## config.mk

```make
export PLATFORM = ihp-sg13g2
export DESIGN_NAME = insertion_sorter_rd
export DESIGN_NICKNAME = d
export VERILOG_FILES = /design/src/rtl/insertion_sorter_rd.sv
export SDC_FILE = /design/constraint.sdc
export NUM_CORES = 1
export LEC_CHECK = 0
export BUFFER_PORTS_ARGS = -buffer_cell sg13g2_buf_4
export CORE_MARGIN = 18
export CORE_UTILIZATION = 46
export CTS_CLUSTER_DIAMETER = 80
export DETAILED_ROUTE_END_ITERATION = 10
export PLACE_DENSITY_LB_ADDON = 0.05
export SLEW_MARGIN = 30
export SYNTH_ARGS = -nofsm -noshare
export SYNTH_HDL_FRONTEND = slang
export SYNTH_SLANG_ARGS = --single-unit
```

## constraint.sdc

```tcl
create_clock -name CLK -period 2.8 [get_ports CLK]
set_input_delay 0.28 -clock CLK [delete_from_list [all_inputs] [get_ports CLK]]
set_output_delay 0.28 -clock CLK [all_outputs]
set_load 0.02 [all_outputs]
```

## src/rtl/insertion_sorter_rd.sv

```systemverilog
// insertion_sorter_rd: systolic insertion sorter with head pop, runtime order mode and sticky overflow
module insertion_sorter_rd #(
    parameter int WID   = 9,
    parameter int DEP   = 11,
    parameter int CNT_W = 8
) (
    input  logic             CLK,
    input  logic             RST,
    input  logic             CLEAR,
    input  logic             VALID,
    input  logic [WID-1:0]   DIN,
    input  logic             MODE,
    input  logic             READ,
    output logic [WID-1:0]   DO,
    output logic             DO_VALID,
    output logic [CNT_W-1:0] N_CELLS,
    output logic             FULL,
    output logic             OVERFLOW
);
    localparam logic [CNT_W-1:0] DEP_C = CNT_W'(DEP);
    localparam logic [CNT_W-1:0] ONE_C = CNT_W'(1);
    logic [WID-1:0]   cell_q [DEP];
    logic [WID-1:0]   cell_d [DEP];
    logic [WID-1:0]   base   [DEP];
    logic [CNT_W-1:0] n_q, n_d, base_n, ins;
    logic             mode_q, mode_d, ovf_q, ovf_d, dv_q, dv_d, full_q, full_d, pop;
    // pop the head first (if any), then insert DIN into what remains
    always_comb begin
        pop = READ && n_q != '0;
        base_n = pop ? n_q - ONE_C : n_q;
        for (int i = 0; i < DEP - 1; i++)
            base[i] = pop ? cell_q[i+1] : cell_q[i];
        base[DEP-1] = pop ? '0 : cell_q[DEP-1];
        ins = DEP_C;
        for (int i = DEP - 1; i >= 0; i--)
            if (CNT_W'(i) >= base_n || (mode_q ? DIN > base[i] : DIN < base[i]))
                ins = CNT_W'(i);
        cell_d[0] = VALID && ins == '0 ? DIN : base[0];
        for (int i = 1; i < DEP; i++)
            cell_d[i] = !VALID || CNT_W'(i) < ins ? base[i] : (CNT_W'(i) == ins ? DIN : base[i-1]);
        n_d = VALID && base_n != DEP_C ? base_n + ONE_C : base_n;
        ovf_d = ovf_q || (VALID && base_n == DEP_C);
        mode_d = n_q == '0 ? MODE : mode_q;
        full_d = n_d == DEP_C;
        dv_d = n_d != '0;
    end
    // state update; reset and clear both empty the list and drop any offered value
    always_ff @(posedge CLK) begin
        if (RST || CLEAR) begin
            for (int i = 0; i < DEP; i++)
                cell_q[i] <= '0;
            n_q    <= '0;
            mode_q <= 1'b0;
            ovf_q  <= 1'b0;
            dv_q   <= 1'b0;
            full_q <= 1'b0;
        end else begin
            cell_q <= cell_d;
            n_q    <= n_d;
            mode_q <= mode_d;
            ovf_q  <= ovf_d;
            dv_q   <= dv_d;
            full_q <= full_d;
        end
    end
    assign DO       = cell_q[0];
    assign DO_VALID = dv_q;
    assign N_CELLS  = n_q;
    assign FULL     = full_q;
    assign OVERFLOW = ovf_q;
endmodule

```

* After elaboration in Yosys (flattened, before gate mapping)
Index checks and enable logic that the tools add are counted.
** Word-level totals
- Bits in registers :: 111
- Bits in latches :: 0
- RAM bits :: 0
- Bits in read-only memories :: 0
- Bits of input ports :: 15
- Output and inout port bits :: 20
- Memories :: 0
** Operators by class
- Add/sub/neg operators :: 2
- Multiply operators :: 0
- Divide/modulo/power cells :: 0
- $lt $le $gt $ge :: 43
- Equal/unequal tests :: 13
- Shift operators :: 0
- Muxes and demuxes :: 56
- Bitwise gates (word level) :: 0
- Reduce and logical (&&, ||, !) cells :: 32
** Operator list (count)
- $mux W9 :: 32
- $gt A9 B9 Y1 :: 11
- $lt A9 B9 Y1 :: 11
- $mux W8 :: 12
- $eq A3 B8 Y1 const A :: 4
- $ge A3 B8 Y1 const A :: 4
- $lt A3 B8 Y1 const A :: 4
- $eq A4 B8 Y1 const A :: 3
- $ge A4 B8 Y1 const A :: 3
- $lt A4 B8 Y1 const A :: 3
- $logic_or A1 B1 Y1 :: 23
- $eq A2 B8 Y1 const A :: 2
- $eq A8 B4 Y1 const B :: 2
- $ge A1 B8 Y1 const A :: 2
- $ge A2 B8 Y1 const A :: 2
- $logic_not A8 Y1 :: 2
- $lt A2 B8 Y1 const A :: 2
- $reduce_bool A8 Y1 :: 2
- $mux W1 :: 12
- $add A8 B1 Y8 const B :: 1
- $eq A1 B8 Y1 const A :: 1
- $lt A1 B8 Y1 const A :: 1
- $ne A8 B4 Y1 const B :: 1
- $sub A8 B1 Y8 const B :: 1
- other kinds (2) :: 5

* Depth between registers and ports, before layout
Gate-level depths: netlist of run 1.
- Word-level depth :: 20
- Depth in mapped cells :: 25
- Mapped depth without buffers :: 13

* Least setup slack after synthesis of run 1
Ideal clock, no wire load.
- Kind :: reg-to-reg
- From :: reg n_q[6] (netlist: N_CELLS[6])
- To :: reg cell_q[35] in the netlist's numbering
- Arrival :: 2762 ps
- Data required time :: 2681 ps
- Slack :: -81 ps
- Stages on the path, launching flop included :: 22
- Path buffers :: 8
- Cell sequence :: dfrbpq_1 buf_4 nor4_1 buf_4 a21o_1 buf_4 buf_16 buf_16 mux2_1 buf_8 a221oi_1 and4_1 a221oi_1 a21o_1 a221oi_1 and4_1 buf_8 nand2_2 nor3_2 buf_4 mux2_1 a21o_1
** Between the ends
- Cells in the longest elaborated chain, start to end :: 20
- Elaborated cells on any way between the ends :: 86
- Classes of those cells :: add/sub: 1; order compare: 34; eq/ne: 1; mux: 36; reduce/logical: 14
** RTL lines
- from (decl) :: line 25 : logic [CNT_W-1:0] n_q, n_d, base_n, ins;
- from (signal assigned) :: line 59 : n_q <= n_d;
- branches (longest 19 deep; another with $sub A8 B1 Y8)
- $mux W9 (*) :: line 40 : cell_d[i] = !VALID || CNT_W'(i) < ins ? base[i] : (CNT_W'(i) == ins ? DIN : base[i-1]);
- to (signal assigned) :: line 58 : cell_q <= cell_d;
- to (decl) :: line 22 : logic [WID-1:0] cell_q [DEP];
Mark *: on every way between the ends.
A chain may end at the register's enable or synchronous reset.

* Worst setup path in the final report of run 1
- From :: reg n_q[6] (netlist: N_CELLS[6])
- To :: reg cell_q[21] in the netlist's numbering
** Between the ends
- Cells in the longest elaborated chain, start to end :: 20
- Elaborated cells on any way between the ends :: 86
- Classes of those cells :: add/sub: 1; order compare: 34; eq/ne: 1; mux: 36; reduce/logical: 14
** RTL lines (line)
- branches (longest 19 deep; another with $sub A8 B1 Y8)
- $mux W9 (*) :: 40
Marks and branches as above.

==> results.md, run 1 <==
* Worst reg-to-reg setup slack at -0.26 ns
* Shortest period the worst path allows at 3.06 ns
* Setup repair after global routing missed its margin: yes
* Critical Setup Path Class: register to register
* Storage element area at about 5400 sq um
* TritonCTS clock tree: built
* Commonest non-fill, non-tap cells in the layout: sg13g2_buf_1 (362), sg13g2_mux2_1 (167), sg13g2_o21ai_1 (158), sg13g2_nand2_1 (156), sg13g2_nor2_1 (146)
* Metal3 Routed Length at 30.5 mm
* Aggregate negative setup slack at -11.95 ns
* Final setup violating endpoints at 81
* Via count of the routed design at 13,500
* Hold Path Depth at 3
* FF-to-FF End: cell_q[21]
* Number of top-level pins at 35
* Post-Synthesis Mean Instance Area at 13.2 sq um
* CTS Root Buffer Type: sg13g2_buf_8
* Ordered cell list for the critical path: nor4_2 > buf_2 > a21oi_2 > buf_2 > buf_2 > buf_8 > buf_1 > a21oi_1 > a21oi_1 > nor4_2 > buf_2 > mux2_1 > nor2b_1 > a221oi_1 > or3_1 > buf_8 > buf_2 > a221oi_1 > buf_2 > buf_8 > nor3_2 > a21o_1
* Final antenna-violating net count at 0
* Critical path peak fanout at 7
* Hold EP: mode_q
* Combined buffer and inverter count along the critical path at 10
* Buffers on Ports at 34
* Initial standard-cell utilization of the core at 46.5%
* Standard cell with the maximum stage delay on the critical path: sg13g2_or3_1
* Leading cell type in the layout, fill and taps excluded: sg13g2_buf_1
* Fill cells at 2,848
* Antenna Cells at 0
* Number of failing hold endpoints at the final stage at 0
* Minimum setup slack in the final design at -0.258 ns
* Number of sinks handled by clock tree synthesis at 111
* Sum of net half-perimeters after detailed placement at 51.3 mm
* Clock transition at path regs at 0.03 ns
* Cell area after synthesis at 22,500 sq um
* Global-route wire length before repair at about 95 mm
* Post-synthesis register bit count at between 100 and 150
* Layout Utilization at 57.1%
* Number of instances in the synthesized netlist at approximately 1,700
* Worst skew pair latency at 0.31 ns
* Warnings from Yosys at 1
* Outcome: complete, but fails checks
* Placement Cell Area at around 25,000 sq um
* Longest Clk Path Bufs at 2
* Net total in the final layout at 2,183
* Logic depth of the worst path, buffers included at 22
* Worst hold slack at 0.164 ns
* Ratio of total power to cell area at approximately 240 nW/um^2
* Final weighted congestion in routability-driven placement at 0.516
* Total area of multi-input combinational cells at 14,200 sq um
* Pre-CTS WS at -0.317 ns
* Number of maximum-capacitance violations at 0
* Die width at 257 um
* Ratio of final minimum period to clock period at 109%
* Remaining global-route overflow at 0
* RR Startpoint: N_CELLS[6]
* Capturing element type of the critical path: register
* Required time at the worst-slack endpoint at 3.00 ns
* Routed WL at 63.7 mm
* Peak ir drop on the vdd network at 5440 uV
* Final cell area excluding filler cells at 27,700 sq um
* Via count of the first global-routing pass at 13,500
* Share of layout cells above drive strength 1 at 16.1%
* Num CTS Buffers at 17
* Violation count after the first detailed-route iteration at 958
* Floorplan core area at 48,400 sq um
* Cell class contributing the biggest share of worst-path delay: buffers and inverters
* Arrival time of data at the critical path endpoint at 3.26 ns
* Sequential fraction of the synthesis area at 24.2%
* Worst Tran Pin Value at just over 0.3 ns
* Critical Path Max Stage Delay at 0.21 ns
* Post-detailed-route DRC marker count at 0
* Number of antenna violations at the first check in global routing at 0
* Leakage power total at 1440 nW
* Per-cell routed wire length at 29.2 um
* Via density per instance at 6.21
* Synthesis-to-layout area growth at 22.9%
* Slew Limit Fails at 0
* Number of detailed-route iterations in the first pass at 5
* CTS H-tree depth at 4
* Largest net degree at the start of global routing at 17
* Number of max-fanout violations in the final report at 1
* Type of element launching the critical path: register
* Worst Min Path Start: MODE
* Die area at 66,200 sq um
* Vert. Die Dim at 257 um
* Most repeated library cell on the critical path: sg13g2_buf_2
* Routed length on Metal2 at 30.0 mm
* Fmax at approximately 0.33 GHz
* Class of the tightest hold or removal check: input port to register
* R2r worst-path depth at 22
* Standard-cell rows at 58
* Violated checks: max-fanout violations, negative setup slack
* Worst Skew at 0.00486 ns
* Number of hold-repair buffers added at the cts stage at 0
* GRT Total Usage at 12.6%
* Well tap count at 0
* Max-slew headroom at the worst pin at 87.9%
* Metal4 routed WL at 3.20 mm
* Unique cell type count in the Yosys netlist at 39
[metrics by stage]
stage | std cells | power, mW
after global routing | 2180 | 6.87
after global placement | 2080 | 4.71
after CTS | 2153 | 6.40
final | 2180 | 6.59
after floorplan | 1821 | 4.03
after detailed placement | 2080 | 4.72
[registers in the layout, indices dropped and copies added (netlist names)]
| name | count |
|---|---|
| cell_q | 90 |
| DO_VALID | 1 |
| N_CELLS | 8 |
| DO | 9 |
| FULL | 1 |
| mode_q | 1 |
| OVERFLOW | 1 |
[power by group]
| group | internal [mW] | switching, mW |
|---|---|---|
| clock | 0.911 | 0.558 |
| combinational | 1.43 | 1.41 |
| sequential | 2.24 | 0.0431 |
| total | 4.58 | 2.01 |
[worst min-delay path: stages]
cell and delay [ns]:
sg13g2_buf_4 0.06, sg13g2_nand3_1 0.05, sg13g2_a21oi_1 0.05
[layout make-up]
cell class | instances | share of cell area (%)
clock buffers | 30 | 3.05
clock inverters | 1 | 0.0197
inverters | 99 | 2.00
multi-input cells | 1268 | 51.2
flip-flops and latches | 111 | 19.7
tie cells | 111 | 2.91
repair buffers | 560 | 21.1
[Yosys cell counts, drive strengths merged]
library cell | instances | area, sq um
a21o | 46 | 584
nor4 | 26 | 370
nor2b | 14 | 127
nand2 | 172 | 1260
a221oi | 51 | 740
xnor2 | 39 | 566
nor3 | 71 | 659
mux2 | 183 | 3340
nand4 | 17 | 185
a21oi | 101 | 933
nor2 | 162 | 1180
and4 | 9 | 132
inv | 99 | 553
nand2b | 40 | 363
a22oi | 44 | 477
and2 | 21 | 191
buf | 232 | 2750
dfrbpq | 111 | 5440
or4 | 10 | 145
or3 | 5 | 63.5
or2 | 19 | 172
tiehi | 1 | 7.26
and3 | 10 | 127
nand3 | 54 | 490
nand3b | 5 | 63.5
xor2 | 11 | 160
o21ai | 158 | 1430
[how the worst max path moves through the flow]
stage	start	endpoint	slack [ns]
after CTS	N_CELLS[4]	cell_q[18]	-0.18
after detailed placement	READ	cell_q[32]	-0.32
after global routing	N_CELLS[6]	cell_q[25]	-0.42
after floorplan	N_CELLS[0]	cell_q[35]	-0.0002
after global placement	READ	cell_q[32]	-0.27
final	N_CELLS[6]	cell_q[21]	-0.26
[cell families (layout without fill, tap and decap cells)]
| family | Yosys count | count (layout) | synth area share, % |
|---|---|---|---|
| buf+inv | 331 | 690 | 14.7 |
| flops | 111 | 111 | 24.2 |
| compound gates | 400 | 400 | 18.5 |
| xor+xnor | 50 | 50 | 3.22 |
| other cells | 1 | 111 | 0.0322 |
| mux | 183 | 183 | 14.8 |
| simple gates | 635 | 635 | 24.6 |
[per-layer routing]
layer | track usage [%] | share of wire [%] | up-vias
Metal4 | 0.170 | 5.0 | 9
Metal2 | 28.8 | 47 | 6283
Metal5 | 0 | 0.097 | -
Metal3 | 22.0 | 48 | 476
Metal1 | - | - | 6778
[what timing repair did]
item	4_1_cts	5_1_grt
pin swaps	86	43
setup endpoints to repair	81	99
setup buffers	43	30
resized for setup	87	73
endpoints found under the hold margin	0	0
cloned	0	0
Power figures use the tool's default switching activity.
==> run 2: changes to the inputs <==
SKIP_LAST_GASP = 1   (was default)
==> run 2 against run 1 <==
Against the previous run: the flow still finishes with violations (max-fanout violations, negative setup slack); maximum frequency is 1.0% higher; non-clock buffer count is 5 lower; sequential cell count stayed put; sequential share of layout area is 0.16 points higher; via count is 0.86% lower; die area stayed put; cell count is 0.23% lower; total power is 1.1% lower; core utilization is 0.46 points lower; wire length is 0.56% lower; global-route usage hardly changed; critical path depth is 2 higher.
==> results.md, run 2 (synthesized netlist as in run 1, its figures left out) <==
* Storage element area at 5450 sq um
* Die area at 66,200 sq um
* Synthesis-to-layout area growth at 21.9%
* Switching Fraction at between 30% and 40%
* Outcome: complete, but fails checks
* Standard-cell rows at 58
* Clock transition at path regs at approximately 0.03 ns
* Share of power burned in combinational logic at 42.5%
* Leakage power total at approximately 1400 nW
* Buffers on Ports at 34
* Via count of the first global-routing pass at between 10,000 and 15,000
* Ratio of total power to cell area at 238 nW/um^2
* CTS Root Buffer Type: sg13g2_buf_8
* Setup repair after global routing missed its margin: yes
* Number of placed instances with taps included at between 2,000 and 2,500
* Number of failing hold endpoints at the final stage at 0
* Vert. Die Dim at 257 um
* Critical path peak fanout at 8
* Final antenna-violating net count at 0
* Floorplan core area at a little under 50,000 sq um
* TritonCTS clock tree: built
* Net total in the final layout at 2,178
* Via count of the routed design at 13,400
* Number of sinks handled by clock tree synthesis at 111
* Largest net degree at the start of global routing at 17
* Ordered cell list for the critical path: nor4_2 > buf_2 > a21oi_2 > buf_2 > buf_8 > buf_8 > buf_4 > mux2_2 > buf_1 > o21ai_1 > nand2_1 > nand3_1 > buf_2 > buf_1 > a21o_1 > o21ai_1 > a21oi_2 > or3_1 > buf_8 > buf_2 > a21oi_2 > buf_8 > mux2_1 > a21o_1
* Antenna Cells at 0
* Sum of net half-perimeters after detailed placement at 51.3 mm
* Layout Utilization at between 50 and 60%
* Routed WL at 63.4 mm
* Final cell area excluding filler cells at 27,400 sq um
* Peak ir drop on the vdd network at 5600 uV
* Shortest period the worst path allows at 3.03 ns
* Violated checks: max-fanout violations, negative setup slack
* Leading cell type in the layout, fill and taps excluded: sg13g2_buf_1
* CTS H-tree depth at 4
* Fmax at 0.330 GHz
* Pre-CTS WS at -0.317 ns
* Post-detailed-route DRC marker count at 0
* Remaining global-route overflow at 0
* Type of element launching the critical path: register
* Number of antenna violations at the first check in global routing at 0
* Worst Skew at 0.00548 ns
* Number of maximum-capacitance violations at 0
* Total chip power at 6.52 mW
* Num CTS Buffers at 17
* Critical Setup Path Class: register to register
* Cell class contributing the biggest share of worst-path delay: buffers and inverters
* Total internal power at 4.53 mW
* Initial standard-cell utilization of the core at between 40% and 50%
* GRT Total Usage at between 10% and 20%
* Via density per instance at 6.17
* Number of top-level pins at 35
* Violation count after the first detailed-route iteration at 832
* Minimum setup slack in the final design at -0.228 ns
* Fill cells at 2,859
* Global-route wire length before repair at about 95 mm
* Worst skew pair latency at 0.31 ns
* Critical Path Max Stage Delay at 0.19 ns
* Final weighted congestion in routability-driven placement at just over 0.5
* NetSw at between 1.5 and 2 mW
* Sequential group share of total power at between 30% and 40%
* Number of detailed-route iterations in the first pass at 5
* Final setup violating endpoints at 81
* Standard cell with the maximum stage delay on the critical path: sg13g2_dfrbpq_2
* Worst Tran Pin Value at just over 0.3 ns
* Class of the tightest hold or removal check: input port to register
* Capturing element type of the critical path: register
* Arrival time of data at the critical path endpoint at 3.22 ns
* Number of max-fanout violations in the final report at 1
* Register ranked first by flip-flop count: cell_q
* Per-cell routed wire length at between 20 and 30 um
* Total area of multi-input combinational cells at 14,100 sq um
* Die width at 257 um
* Commonest non-fill, non-tap cells in the layout: sg13g2_buf_1 (366), sg13g2_mux2_1 (167), sg13g2_o21ai_1 (158), sg13g2_nand2_1 (157), sg13g2_nor2_1 (147)
* Max reg flops at 90
* Clk network pwr share at 22.5%
* Longest Clk Path Bufs at 2
* Placement Cell Area at around 25,000 sq um
* Combined buffer and inverter count along the critical path at 11
* Required time at the worst-slack endpoint at 3.00 ns
* Well tap count at 0
* Slew Limit Fails at 0
* Share of layout cells above drive strength 1 at 15.3%
* Ratio of final minimum period to clock period at 108%
* Count of non-filler cells in the finished layout at about 2,200
* Max-slew headroom at the worst pin at 87.8%
run 2: changes by cell type in the layout (fill, tap and decap cells not counted), sizes merged:
cell	before	now
buf	590	585
run 2: area by class of cell:
class | count | share of cell area [%]
Tie cell | 111 | 2.94
Multi-Input combinational cell | 1268 | 51.4
Sequential cell | 111 | 19.9
Timing Repair Buffer | 555 | 20.7
Inverter | 99 | 2.02
Clock buffer | 30 | 3.08
Clock inverter | 1 | 0.0198
run 2: final timing paths:
check,startpoint,endpoint,slack (ns),depth (start not counted)
setup / recovery,N_CELLS[6],cell_q[38],-0.23,24
hold / removal,MODE,mode_q,0.17,3
setup reg to reg,N_CELLS[6],cell_q[38],-0.23,24
hold reg to reg,OVERFLOW,OVERFLOW,0.28,2
run 2: stage by stage:
| stage | setup TNS (ns) | hold WS [ns] |
|---|---|---|
| global placement | -15.05 | 0.280 |
| floorplan | -0.000577 | 0.322 |
| finish | -10.38 | 0.168 |
| CTS | -9.48 | 0.139 |
| global route | -25.45 | 0.137 |
| detailed placement | -18.20 | 0.280 |
run 2: worst reg2reg max path, stage by stage, from the launching register on:
cell and delay [ns]:
sg13g2_dfrbpq_2 0.19, sg13g2_nor4_2 0.16, sg13g2_buf_2 0.15, sg13g2_a21oi_2 0.15, sg13g2_buf_2 0.12, sg13g2_buf_8 0.09, sg13g2_buf_8 0.09, sg13g2_buf_4 0.08
sg13g2_mux2_2 0.16, sg13g2_buf_1 0.08, sg13g2_o21ai_1 0.05, sg13g2_nand2_1 0.06, sg13g2_nand3_1 0.12, sg13g2_buf_2 0.12, sg13g2_buf_1 0.07, sg13g2_a21o_1 0.12
sg13g2_o21ai_1 0.15, sg13g2_a21oi_2 0.09, sg13g2_or3_1 0.18, sg13g2_buf_8 0.10, sg13g2_buf_2 0.08, sg13g2_a21oi_2 0.10, sg13g2_buf_8 0.12, sg13g2_mux2_1 0.16
sg13g2_a21o_1 0.12
run 2: layer usage:
metal   wire length [um]  part of all wire [%]  track usage [%]  up-vias
Metal1                 -                     -                -     6765
Metal3             30400                    48             22.0      490
Metal5                26                 0.041                0        -
Metal2             29400                    46             28.8     6165
Metal4              3560                   5.6            0.170        9
run 2: repair_timing:
action / 4_1_cts / 5_1_grt
pin swaps: 83 / 40
gates resized for setup: 82 / 51
cloned: 0 / 0
hold buffers: 0 / 0
setup buffers: 43 / 23
setup endpoints to repair: 81 / 99
run 2: power groups by stage:
stage	Clock, mW	Combinational, mW	Sequential (mW)
2_1_floorplan	0	1.74	2.29
3_3_place_gp	0	2.40	2.31
5_1_grt	1.55	2.96	2.29
6_report	1.46	2.77	2.29
4_1_cts	1.49	2.63	2.28
3_5_place_dp	0	2.41	2.31
